===== config.mk =====
export PLATFORM = ihp-sg13g2
export DESIGN_NAME = fast_slow_hold_buffer
export DESIGN_NICKNAME = d
export VERILOG_FILES = /design/src/rtl/fast_slow_hold_buffer.sv
export SDC_FILE = /design/constraint.sdc
export NUM_CORES = 1
export LEC_CHECK = 0
export ABC_CLOCK_PERIOD_IN_PS = 2540
export BUFFER_PORTS_ARGS = -buffer_cell sg13g2_buf_2
export CORE_MARGIN = 24
export CORE_UTILIZATION = 51
export CTS_CLUSTER_SIZE = 5
export DETAILED_ROUTE_END_ITERATION = 6
export MAX_ROUTING_LAYER = Metal4
export PLACE_DENSITY = 0.73
export SETUP_SLACK_MARGIN = 0.5
export SKIP_LAST_GASP = 1
export SYNTH_ARGS = -nofsm -noshare
export SYNTH_HDL_FRONTEND = slang
export SYNTH_SLANG_ARGS = --single-unit

===== constraint.sdc =====
create_clock -name clk -period 2.54 [get_ports clk]
set_clock_uncertainty 0.2 [all_clocks]
set_input_delay 0.254 -clock clk [delete_from_list [all_inputs] [get_ports clk]]
set_output_delay 0.254 -clock clk [all_outputs]
set_load 0.005 [all_outputs]

===== src/rtl/fast_slow_hold_buffer.sv =====
// Sample-domain FIFO feeding a slower consumer: data_out advances once per consumer period,
// shortly after the synchronized consumer clock rises, so it holds for the whole consumer period.
module fast_slow_hold_buffer #(
  parameter int N           = 12,
  parameter int DEPTH       = 4,
  parameter int SYNC_STAGES = 2
) (
  input  logic                     clk,
  input  logic                     reset_n,
  input  logic                     slow_clk,
  input  logic [N-1:0]             data_in,
  input  logic                     data_valid,
  input  logic                     overflow_clr,
  output logic [N-1:0]             data_out,
  output logic                     out_update,
  output logic                     stale,
  output logic [$clog2(DEPTH):0]   fifo_count,
  output logic                     overflow,
  output logic                     state_dbg
);

  localparam int AW = $clog2(DEPTH);
  localparam int CW = AW + 1;
  localparam logic [CW-1:0] FULL = CW'(DEPTH);

  localparam logic [0:0] PRIME = 1'b0;
  localparam logic [0:0] RUN   = 1'b1;

  // Handshake: data_valid is a push with no back-pressure. A push is taken when the FIFO
  // has room or is popped in the same cycle; otherwise the word is dropped and overflow is flagged.

  logic [SYNC_STAGES-1:0] sync_q;
  logic                   edge_q;
  logic                   slow_rise;

  logic [N-1:0]  mem_q [DEPTH];
  logic [AW-1:0] wr_ptr_q, wr_ptr_d;
  logic [AW-1:0] rd_ptr_q, rd_ptr_d;
  logic [CW-1:0] count_q, count_d;
  logic [N-1:0]  data_out_q, data_out_d;
  logic          out_update_q, out_update_d;
  logic          stale_q, stale_d;
  logic          overflow_q, overflow_d;
  logic [0:0]    state_q, state_d;

  logic push, pop, drop;

  // slow_clk is sampled purely as a level; the rise is detected one flop past the chain.
  always_ff @(posedge clk or negedge reset_n) begin
    if (!reset_n) begin
      sync_q <= '0;
      edge_q <= 1'b0;
    end else begin
      sync_q <= {sync_q[SYNC_STAGES-2:0], slow_clk};
      edge_q <= sync_q[SYNC_STAGES-1];
    end
  end

  assign slow_rise = sync_q[SYNC_STAGES-1] & ~edge_q;

  // Full/empty come only from count; a pop frees the slot a same-cycle write needs.
  assign pop  = slow_rise && (count_q != '0);
  assign push = data_valid && ((count_q != FULL) || pop);
  assign drop = data_valid && !push;

  always_comb begin
    wr_ptr_d     = wr_ptr_q;
    rd_ptr_d     = rd_ptr_q;
    count_d      = count_q;
    data_out_d   = data_out_q;
    out_update_d = 1'b0;
    stale_d      = stale_q;
    overflow_d   = overflow_q;
    state_d      = state_q;

    if (push) begin
      wr_ptr_d = wr_ptr_q + AW'(1);
    end

    if (pop) begin
      rd_ptr_d     = rd_ptr_q + AW'(1);
      data_out_d   = mem_q[rd_ptr_q];
      out_update_d = 1'b1;
      stale_d      = 1'b0;
      state_d      = RUN;
    end else if (slow_rise) begin
      stale_d = 1'b1;
    end

    count_d = count_q + CW'(push) - CW'(pop);

    if (drop) begin
      overflow_d = 1'b1;
    end else if (overflow_clr) begin
      overflow_d = 1'b0;
    end
  end

  always_ff @(posedge clk or negedge reset_n) begin
    if (!reset_n) begin
      wr_ptr_q     <= '0;
      rd_ptr_q     <= '0;
      count_q      <= '0;
      data_out_q   <= '0;
      out_update_q <= 1'b0;
      stale_q      <= 1'b1;
      overflow_q   <= 1'b0;
      state_q      <= PRIME;
    end else begin
      wr_ptr_q     <= wr_ptr_d;
      rd_ptr_q     <= rd_ptr_d;
      count_q      <= count_d;
      data_out_q   <= data_out_d;
      out_update_q <= out_update_d;
      stale_q      <= stale_d;
      overflow_q   <= overflow_d;
      state_q      <= state_d;
    end
  end

  // Storage needs no reset: only words between the pointers are ever read.
  always_ff @(posedge clk) begin
    if (push) begin
      mem_q[wr_ptr_q] <= data_in;
    end
  end

  assign data_out   = data_out_q;
  assign out_update = out_update_q;
  assign stale      = stale_q;
  assign fifo_count = count_q;
  assign overflow   = overflow_q;
  assign state_dbg  = state_q;

endmodule


==> reports/results.txt, run 1 <==
The flow ran to the end, but the final reports show violations. The checks that failed: fanout limit. The total overflow left after global routing is 0. The type of the worst setup path was in -> reg. Relative to the synthesized area, the layout overhead comes to 22.5%. The worst setup path is launched from an input pin. The commonest cells after synthesis are sg13g2_dfrbpq_1 (74), sg13g2_mux2_1 (56), sg13g2_mux4_1 (12). Based on the critical path, the design can be clocked at up to 575 MHz.

The simple-gate area share of the yosys netlist is 4.11%. The cell count after synthesis came out at 204. Once layout is complete, the utilization of the core stands at 65.6%. Using the TritonRoute via totals, the vias-per-cell ratio works out to 5.76. The net switching component of the power is 0.868 mW. For the max-fanout violation count, the log shows 1.

From left edge to right edge, the die measures 155 µm. For this configuration, the core starts out at a cell density of 53.6%. Multiplexer share of the synthesized area: 27.0%. The clock edge transition at the registers on the reported setup and hold paths is 30 ps, and the number of well-tap cells placed is 0. The final layout contains routed wiring with a total length of 8900 µm. The pin slew with the least headroom to its limit was 571 ps; the final-layout worst hold slack was 11.5 ps.

For the setup slack of the worst register-to-register path, the log shows 840 ps. The logs give 58.3% for the part of the power in registers and 2177 for the via count of the first global-routing pass. After layout, the design draws a total of 4.37 mW. For the reported leakage power, the log shows 286 nW. For this run, the detailed router's first-pass iteration total came to 4.

The total number of clock tree sinks came out at 74. Setup violations remaining at the end of the flow were counted as 0. Setup slack on the critical path of the routed design comes to 802 ps. The headroom to the max-slew limit was 77.2%; the number of I/O pins was 36. The highest fanout seen on the critical path was 7; the power per unit of standard cell area was 613 nW/µm². The internal portion of the total power is 3.51 mW. The tree is rooted in a sg13g2_buf_4.

The type of the tightest min-delay check is reg -> reg. For the final weighted congestion in routability-driven placement, the log shows 0.612. STA classifies the critical path endpoint as a flip-flop.

Summing over every cut layer, the via total after detailed routing is 1906. The number of routed nets with antenna violations is 0, and the violation count after the first detailed-routing iteration is 92. In this run the standard cell core region covers 10900 µm². The combinational family with the most area after synthesis is multiplexers. The post-route DRC violation count is 0. The cell accounting for the most synthesized area is sg13g2_dfrbpq_1. The setup TNS was 0 ps; the area of the die was 24000 µm².

Subtracting the final worst setup slack from the clock period gives 1740 ps. Average wire per standard cell: 26.9 µm. At the end of the flow, the number of nets in the layout was 344.

In this run, distinct cell masters in the synthesized netlist total 31. The run gives 0 as the max-slew violation count. Number of setup buffers added after CTS: 0.

For the worst setup path, the data required time is 2560 ps. First-pass GRT wire length: 14200 µm. The post-cts repair resize count is 0. The clock reaches the later pin of the worst-skew pair after 330 ps. By instance count, the leading cell after synthesis is sg13g2_dfrbpq_1. Counting flops and latches in the post-synthesis netlist gives 74. The post-placement worst setup slack is 778 ps. The pin count of the biggest net entering global routing was 17. TritonCTS built the clock tree.

The number of warnings issued by yosys is 1. Cells with a size suffix above 1 make up 18.4% of the layout. The H-tree was split into 4 levels.

The die height is 155 µm, and the part of the cycle the worst path needs is 68.4%. TritonCTS created 17 clock buffers. Sequential cells were found to cover 62.2% of the synthesized design area.

By area the synthesized netlist is led by sg13g2_dfrbpq_1 (62%), sg13g2_mux2_1 (17%), sg13g2_mux4_1 (7.8%), sg13g2_mux2_2 (1.7%), sg13g2_buf_8 (1.6%). The share of Yosys cell area claimed by the top area cell type was 62.2%; the final antenna diode count was 0. The most instantiated flip-flop cell in the synthesis netlist was sg13g2_dfrbpq_1. Number of I/O port buffers: 35. The area fraction in compound gates after synthesis was 1.74%. The clock network accounts for 17.9% of the total power. Setup repair after global routing left no endpoint under its margin.

The worst-case IR drop observed on VDD is 5930 µV. After legalization and detailed placement, the total HPWL measured 6480 µm. In this run the mean area of a mapped cell was 28.6 µm².

Count of endpoints failing hold in the final timing report: 0. Across the run, the number of max-cap violations was 0. Global routing used 7.64% of the available tracks across all layers. The mapped netlist covers 5830 µm². The number of rows in the core area came out at 27.

The run gives 0 as the initial antenna violation count. Data arrives at the worst endpoint at 1750 ps. The longest clock path from root to sink contains 2 buffers.

Combinational logic is responsible for 23.8% of the overall power. The synthesized netlist devotes 1.25% of its cell area to XOR and XNOR gates. The proportion of total power due to net switching came out at 19.8%.
[power groups by stage]
stage	sequential [mW]	combinational [mW]	clock [mW]
after detailed placement	2.57	1.03	0
final	2.55	1.04	0.784
after CTS	2.55	1.06	0.800
after global placement	2.57	1.00	0
after floorplan	2.47	0.863	0
after global routing	2.60	1.14	0.853
[cell type report]
type                       instances  area, µm²
clock inverter                     6       32.7
clock buffer                      17        392
timing repair buffer              69        720
multi-input combinational        111       1990
tie                               48        348
fill                             488       3740
inverter                           6       32.7
sequential                        74       3630
[layer usage]
| metal | vias to the layer above | wire length [µm] | global-route usage, % |
|---|---|---|---|
| Metal5 | - | 0 | - |
| Metal4 | 0 | 109 | 0 |
| Metal3 | 21 | 4050 | 8.77 |
| Metal2 | 865 | 4740 | 13.8 |
| Metal1 | 1020 | - | - |
[per-stage QoR]
step / instance area (µm²) / std cells
final: 7140 / 331
after global routing: 7140 / 331
after CTS: 7140 / 331
after detailed placement: 6440 / 291
after global placement: 6440 / 291
after floorplan: 6170 / 251
[path summary, 6_finish.rpt]
path                                              start                       to  cells past startpoint
worst min-delay path                sync_q[1]$_DFF_PN0_         edge_q$_DFF_PN0_                      0
worst min register to register      sync_q[1]$_DFF_PN0_         edge_q$_DFF_PN0_                      0
worst max-delay path                         data_valid    mem_q[0][3]$_DFFE_PP_                      6
worst max register to register  fifo_count[0]$_DFF_PN0_    mem_q[0][3]$_DFFE_PP_                      5
max in group asynchronous                       reset_n  rd_ptr_q[0]$_DFFE_PN0P_                      3
min in group asynchronous                       reset_n  fifo_count[0]$_DFF_PN0_                      2
[flip-flops by register name (all words and copies together), names as in the netlist]
name and cells:
data_out 12, out_update 1, mem_q 48, rd_ptr_q 2, wr_ptr_q 2, edge_q 1, overflow 1, stale 1
state_dbg 1, sync_q 2, fifo_count 3
[placed cells by master, fill, tap and decap left out, types with 3 or more instances in the layout]
cell	Yosys	final
sg13g2_buf_1	4	16
sg13g2_buf_2	1	36
sg13g2_buf_8	4	16
sg13g2_dfrbpq_1	74	74
sg13g2_dlygate4sd3_1	0	17
sg13g2_inv_1	6	12
sg13g2_mux2_1	56	56
sg13g2_mux2_2	5	5
sg13g2_mux4_1	12	12
sg13g2_nand2_1	3	3
sg13g2_nand3_1	5	5
sg13g2_o21ai_1	3	3
sg13g2_tiehi	1	48
sg13g2_xnor2_1	3	3
[critical path, stage by stage]
cell and delay, ps:
sg13g2_dlygate4sd3_1 340, sg13g2_buf_2 100, sg13g2_buf_1 130, sg13g2_nand4_1 490
sg13g2_buf_1 270, sg13g2_mux2_1 170
[cell families (layout without fill, tap and decap cells)]
family	count (synthesis)	in the layout
muxes	73	73
AOI/OAI and AO/OA	9	9
DFF	74	74
xor gates and xnor gates	5	5
and+or+nand+nor	24	24
buffers and inverters	18	98
other	1	48
[what timing repair did]
action	CTS	global route
endpoints found under the hold margin	57	0
endpoints found under the setup margin	0	0
hold buffers	17	0
Note: power is estimated with default switching activity, not from simulation.
==> inputs of run 2 (changes only) <==
- ABC_AREA: not set -> 1
- ABC_CLOCK_PERIOD_IN_PS: 2540 -> 1650
- clock period: 2.54 -> 1.65 ns (I/O delays scaled with it)
==> reports/results.txt, run 2 <==
The flow ran to the end, but the final reports show violations. The checks that failed: hold timing, fanout limit. The buffer and inverter count on the worst path works out to 1. Internal power comes to 5.18 mW. The post-route netlist has 23.1% of its cells at a drive strength greater than 1. The critical path runs through a total of 8 cells. For the pin count of the biggest net entering global routing, the log shows 17.

The buffer cell driving the clock tree root was sg13g2_buf_4. The clock latency on the worst-skew pair is 330 ps. The die height is 157 µm. Yosys attributes the largest share of cell area to sg13g2_dfrbpq_1 (60%), sg13g2_o21ai_1 (13%), sg13g2_nand2_1 (6.8%), sg13g2_mux2_1 (3.6%), sg13g2_buf_8 (3.5%). For the maximum vdd drop, the log shows 6110 µV. The cell repeated most along the worst path was sg13g2_nand2_2. Total number of clock tree sinks: 74.

The worst pin sits at a relative slew slack of 91.6%. The logs give 17.4% for the proportion of power drawn by the clock network and 6910 µm for the half-perimeter wire length after placement. After detailed routing, the average wire length per cell comes to 21.8 µm. The max-fanout violation count came out at 1. The number of flip-flops in the largest register was 48; the die outline width was 157 µm.

After detailed routing, the total wire length is 10600 µm. After layout, the minimum clock period comes to 1250 ps. For this design, the slowest cell found on the critical path is sg13g2_dfrbpq_2. Of the available clock period, the critical path in the final layout requires 75.6%.

Relative to the synthesized area, the layout overhead comes to 30.8%. For this run the aggregate overflow at the end of global routing stands at 0. The first TritonRoute pass finished after 4 iterations.

Total of fill cells in the finished design: 527. The most instantiated flip-flop cell in the synthesis netlist is sg13g2_dfrbpq_1. Setup repair after global routing could not meet its margin everywhere. Summing all flip-flop and latch instances after layout gives 3640 µm². For this design the top-level I/O count stands at 36.

The flow inserted 0 tap cells. The die covers 24500 µm². The share of Yosys cell area claimed by the top area cell type came out at 60.3%. The number of different library cells used by synthesis comes to 20. The worst setup path is launched from a flip-flop.

The net switching component of the power was 1.74 mW; the via count of the first global-routing pass was 2640. The kind of end point of the critical path was a flip-flop. The number of I/O port buffers came out at 35. The highest fanout seen on the critical path came out at 8.

The number of rows in the core area came out at 28. The power per unit of standard cell area is 881 nW/µm², and the part of the power in registers is 54.8%. The first global-routing pass estimated 15900 µm of wire. The analysis attributes to cell leakage a power of 290 nW. The number of vias per cell after detailed routing was 5.46. TritonCTS built the clock tree.

Across all layers, the routed design uses 2645 vias. The global-route total usage across every layer came out at 8.07%. Clock-pin slew was measured on the worst setup and hold paths at 30 ps. Ranked by flip-flop count, first place goes to mem_q.

The hold-critical path depth is 3, and the power after layout is 6.92 mW. Net switching is 25.1% of the power. In the layout the commonest cells are sg13g2_o21ai_1 (86), sg13g2_dfrbpq_1 (68), sg13g2_tiehi (48). Counting flops and latches in the post-synthesis netlist gives 74. For the worst setup path, the data required time is 1650 ps. In the post-route analysis, the smallest setup slack over all paths is 403 ps.

The pin slew with the least headroom to its limit works out to 210 ps. Each instance of the synthesized netlist takes up on average 18.1 µm². In the post-synthesis netlist, the cell with the most instances is sg13g2_o21ai_1. The post-route DRC violation count is 0. In this run the deepest clock path goes through 2 buffers.

Timing would allow up to 802 MHz. The worst setup path is of the reg -> reg kind. The tools report the number of warnings issued by yosys as 1. Summing all multi-input logic gate instances after layout gives 1960 µm². In this run, CTS created clock tree buffers numbering 17. In the synthesized netlist, the cells that appear most often are sg13g2_o21ai_1 (86), sg13g2_dfrbpq_1 (74), sg13g2_nand2_1 (56).

For the starting density of the core, the log shows 52.3%. The tool flagged a number of max-cap violations equal to 0. After floorplanning, the core was sized to cover 11500 µm². After the last flow step, the layout net total stands at 497.

Setup TNS: 0 ps. The repair_antennas step left the layout with diodes totalling 0. The largest single stage delay on the critical path is 190 ps. sg13g2_dfrbpq_1 takes more of the synthesized area than any other cell. The worst register-to-register path has a depth of 8.

The number of routed nets with antenna violations is 0. Sequential elements use 60.3% of the synthesized area. The critical path data arrival time was 1250 ps. For the count of endpoints failing hold in the final timing report, the log shows 4.

The signal on the critical path passes through nor2_2 -> nand3_1 -> nand2_2 -> nor2b_2 -> nand2_2 -> buf_4 -> nand2_1 -> o21ai_1. The run gives 264 ps as the post-placement worst setup slack. For the number of cells produced by synthesis, the log shows 332. The initial antenna violation count was 0; the power share of the combinational group was 27.8%.

The logs give 0 for the max-slew violation count and 6010 µm² for the cell area after synthesis. For this block, the initial DRC count from the detailed router was 189. The final-layout worst hold slack was -121 ps.

The type of the tightest min-delay check is in -> reg. The H-tree generated during clock tree synthesis spans 4 levels. The final weighted congestion in routability-driven placement is 0.588. Most common cell after layout, fill and taps aside: sg13g2_o21ai_1. The tools report the number of failing setup endpoints in the final timing report as 0.

The kind of cell with the highest combined delay on the critical path is simple AND/OR/NAND/NOR gates.
[run 2: changes by cell type after synthesis, sizes merged, moves of 12 or more]
cell / delta
inv: +28
mux2: -49
mux4: -12
nand2: +60
nor2: +13
o21ai: +83
[run 2: path summary, 6_finish.rpt]
kind	slack (ps)	from	end
max	400	fifo_count[0]$_DFF_PN0_	mem_q[3][1]$_DFFE_PP_
min	-120	data_valid	wr_ptr_q[0]$_DFFE_PN0P_
max reg2reg	400	fifo_count[0]$_DFF_PN0_	mem_q[3][1]$_DFFE_PP_
min reg2reg	80	state_dbg$_DFFE_PN0P_	state_dbg$_DFFE_PN0P_
max in group asynchronous	750	reset_n	wr_ptr_q[0]$_DFFE_PN0P_
min in group asynchronous	220	reset_n	fifo_count[2]$_DFF_PN0_
[run 2: logic make-up after synthesis]
family                 synth area share, %
AO/OA/AOI/OAI                         14.8
XOR/XNOR                              1.45
buffers and inverters                 7.61
flip-flops                            60.3
multiplexers                          3.62
other                                0.121
AND/OR/NAND/NOR                       12.1
[run 2: what timing repair did]
| item | CTS | global route |
|---|---|---|
| setup endpoints to repair | 61 | 65 |
| endpoints found under the hold margin | 60 | 9 |
| hold buffers | 16 | 1 |
| setup buffers | 12 | 8 |
| gates resized for setup | 39 | 33 |
| pin swaps | 4 | 7 |
[run 2: tightest hold or removal path, delay by kind of cell]
family	cells	cell delay, ps
XOR/XNOR	1	60
buffers and inverters	1	80
AND/OR/NAND/NOR	1	70
[run 2: layout make-up]
type / count / area share (%)
timing repair buffer: 98 / 16.5
tie: 48 / 4.43
multi-input combinational: 207 / 24.9
clock inverter: 6 / 0.416
clock buffer: 17 / 4.99
sequential: 74 / 46.3
inverter: 34 / 2.49
[run 2: metrics by stage]
stage | utilization [%] | instances | cell area (µm²)
2_1_floorplan | - | 379 | 6350
3_3_place_gp | 57.4 | 424 | 6590
3_5_place_dp | 57.4 | 424 | 6590
4_1_cts | 65.6 | 475 | 7540
5_1_grt | 68.5 | 484 | 7860
6_report | 68.5 | 484 | 7860
[run 2: layer usage]
metal,part of all wire (%),GRT usage (%),routed length [µm],vias up
Metal1,-,-,-,1402
Metal4,3.0,0,313,0
Metal3,42,9.38,4420,65
Metal2,55,14.5,5840,1178
Metal5,0,-,0,-
[run 2: power groups by stage]
stage / Combinational (mW) / Clock (mW) / Sequential, mW
3_3_place_gp: 1.43 / 0 / 3.79
4_1_cts: 1.69 / 1.22 / 3.77
6_report: 1.93 / 1.20 / 3.79
2_1_floorplan: 1.12 / 0 / 3.72
3_5_place_dp: 1.48 / 0 / 3.80
5_1_grt: 2.13 / 1.31 / 3.86
==> inputs of run 3 (changes only) <==
- ABC_CLOCK_PERIOD_IN_PS: 1650 -> 1200
- clock period: 1.65 -> 1.2 ns (I/O delays scaled with it)
==> reports/results.txt, run 3 (synthesis gave the netlist of run 2 again) <==
The flow ran to the end, but the final reports show violations. The final reports fail on hold timing, fanout limit, setup timing. TritonCTS built the clock tree. Entering global routing, the biggest net connects 17 pins.

The clock latency on the worst-skew pair is 340 ps. After detailed routing, the average wire length per cell comes to 21.2 µm. For this configuration, the core starts out at a cell density of 52.3%. The die outline width works out to 157 µm.

STA classifies the critical path endpoint as a flip-flop. The logs give 46 for the count of endpoints failing hold in the final timing report and 4 for the number of detailed-route iterations in the first pass. The part of the cycle the worst path needs was 101%. The startpoint type of the worst setup path is a flip-flop. Along the worst path, the maximum fanout reaches 6.

The die covers 24500 µm². The sequential cells in the finished layout cover a total of 3640 µm². Setup repair after global routing could not meet its margin everywhere. The routed layout has 2726 vias. The pin slew with the least headroom to its limit is 239 ps, and the number of failing setup endpoints in the final timing report is 1. The logs give 8110 µm² for the total non-filler cell area in the finished layout and 10900 µm for the total wire length.

During tapcell insertion the tool placed 0 well taps. For this run, design rule violations remaining after detail routing come to 0. From bottom edge to top edge, the die measures 157 µm. The tools report the critical path data arrival time as 1210 ps. The run gives 0 as the initial antenna violation count.

For this design the top-level I/O count stands at 36. The worst path in the final design needs a cycle of 1210 ps, including I/O delays and setup. The setup slack after layout is -14.1 ps, and the maximum clock frequency is 824 MHz.

The logs give 507 for the total of fill cells in the finished design and 0 for the max-slew violation count. The final net count was 517; the share of cells above drive strength 1 was 25.0%. The type of the worst setup path is reg -> reg. Leaving out fill and tap cells, the most frequent cells in the layout are sg13g2_o21ai_1 (86), sg13g2_dfrbpq_1 (65), sg13g2_tiehi (48). In this run, post-CTS hold repair placed 5 buffers. For the number of rows in the core area, the log shows 28.

The number of flip-flops in the largest register was 48. The final weighted congestion in routability-driven placement is 0.572, and the first-pass GRT wire length is 16500 µm. The number of I/O port buffers is 35. The reported max-cap violation count was 0; the number of vias per cell after detailed routing was 5.31. The core region is 11500 µm². STA puts the critical path data required time at 1200 ps.

The total grt overflow was 0. The deepest clock path buffer count was 2. The library cell used most frequently in the layout, excluding fill and tap cells, is sg13g2_o21ai_1. Summing all placed instances gives a cell area of 6730 µm².

Clock-pin slew was measured on the worst setup and hold paths at 40 ps. The total number of clock tree sinks is 74. The top register by number of flip-flops is mem_q. The tools report the number of routed nets with antenna violations as 0. Across every metal layer, demand over resource in global routing totals 8.42%.

For this design the ratio of total power to cell area is 1220 nW/µm². The area growth from synthesis to layout was 34.9%. The max-fanout violation count was 1; the level count of the clock H-tree was 4. 0 antenna diodes ended up in the layout.

The number of buffers inserted during clock tree synthesis is 17. The analysis attributes to cell leakage a power of 278 nW. The run gives 7430 µm as the half-perimeter wire length after placement. The headroom to the max-slew limit is 90.5%.

The via count of the first global-routing pass was 2707; the violation count after the first detailed-routing iteration was 132. In the final layout, the multi-input gates occupy 1960 µm². The final-layout worst hold slack is -180 ps. The type of the tightest min-delay check is in -> reg. The tree is rooted in a sg13g2_buf_4. Across the VDD grid, the largest voltage drop is 15300 µV.
==> run 3: cell types whose count changed in the layout (fill, tap and decap cells not counted), moves of 2 or more <==
cell,previous run,this run
sg13g2_dfrbpq_2,6,9
sg13g2_buf_1,18,46
sg13g2_buf_4,7,12
sg13g2_dlygate4sd3_1,17,5
sg13g2_buf_8,28,34
sg13g2_buf_2,42,44
sg13g2_dfrbpq_1,68,65
==> run 3: final timing paths <==
check	slack, ps	endpoint	cells past startpoint	start
min reg2reg	0	sync_q[1]$_DFF_PN0_	0	sync_q[0]$_DFF_PN0_
max	-10	mem_q[0][7]$_DFFE_PP_	8	sync_q[1]$_DFF_PN0_
min in group asynchronous	30	sync_q[1]$_DFF_PN0_	2	reset_n
max reg2reg	-10	mem_q[0][7]$_DFFE_PP_	8	sync_q[1]$_DFF_PN0_
max in group asynchronous	590	state_dbg$_DFFE_PN0P_	2	reset_n
min	-180	mem_q[2][6]$_DFFE_PP_	3	data_in[6]
==> run 3: per-stage QoR <==
| stage | cells | total power, mW | setup TNS, ps | utilization [%] | setup WS, ps |
|---|---|---|---|---|---|
| after floorplan | 379 | 6.72 | 0 | - | 79.3 |
| after global placement | 435 | 7.25 | 0 | 58.6 | 2.75 |
| after detailed placement | 435 | 7.35 | -276 | 58.6 | -31.1 |
| after CTS | 500 | 9.48 | 0 | 67.3 | 42.8 |
| after global routing | 513 | 10.4 | -1760 | 70.6 | -82.1 |
| final | 513 | 9.87 | -14.1 | 70.6 | -14.1 |
==> run 3: what timing repair did <==
item | in CTS | in global routing
setup buffers | 28 | 13
hold endpoints to repair | 58 | 45
resized for setup | 39 | 35
pin swaps | 7 | 5
endpoints found under the setup margin | 90 | 90
==> run 3: per-layer routing <==
layer | wire (µm) | part of all wire (%) | track usage [%]
Metal2 | 6130 | 56 | 15.8
Metal3 | 4460 | 41 | 9.23
Metal4 | 257 | 2.4 | 0
Metal5 | 0 | 0 | -
==> run 3: area by class of cell <==
class / count / share of cell area (%)
sequential: 74 / 44.9
multi-input combinational: 207 / 24.1
clock inverter: 6 / 0.403
tie: 48 / 4.30
clock buffer: 26 / 5.64
inverter: 34 / 2.48
timing repair buffer: 118 / 18.1
==> run 3: critical path: stages, from the launching register on <==
cell and delay, ps:
sg13g2_dfrbpq_2 200, sg13g2_nand2_2 50, sg13g2_nand3_1 60, sg13g2_nand2_2 90, sg13g2_nor2_2 110, sg13g2_nand2_2 80, sg13g2_buf_8 100, sg13g2_buf_16 80
sg13g2_o21ai_1 100
==> run 3: report_power, final <==
| part | switching (mW) | internal (mW) |
|---|---|---|
| logic | 1.39 | 1.49 |
| registers | 0.382 | 4.83 |
| clock network | 0.679 | 1.10 |
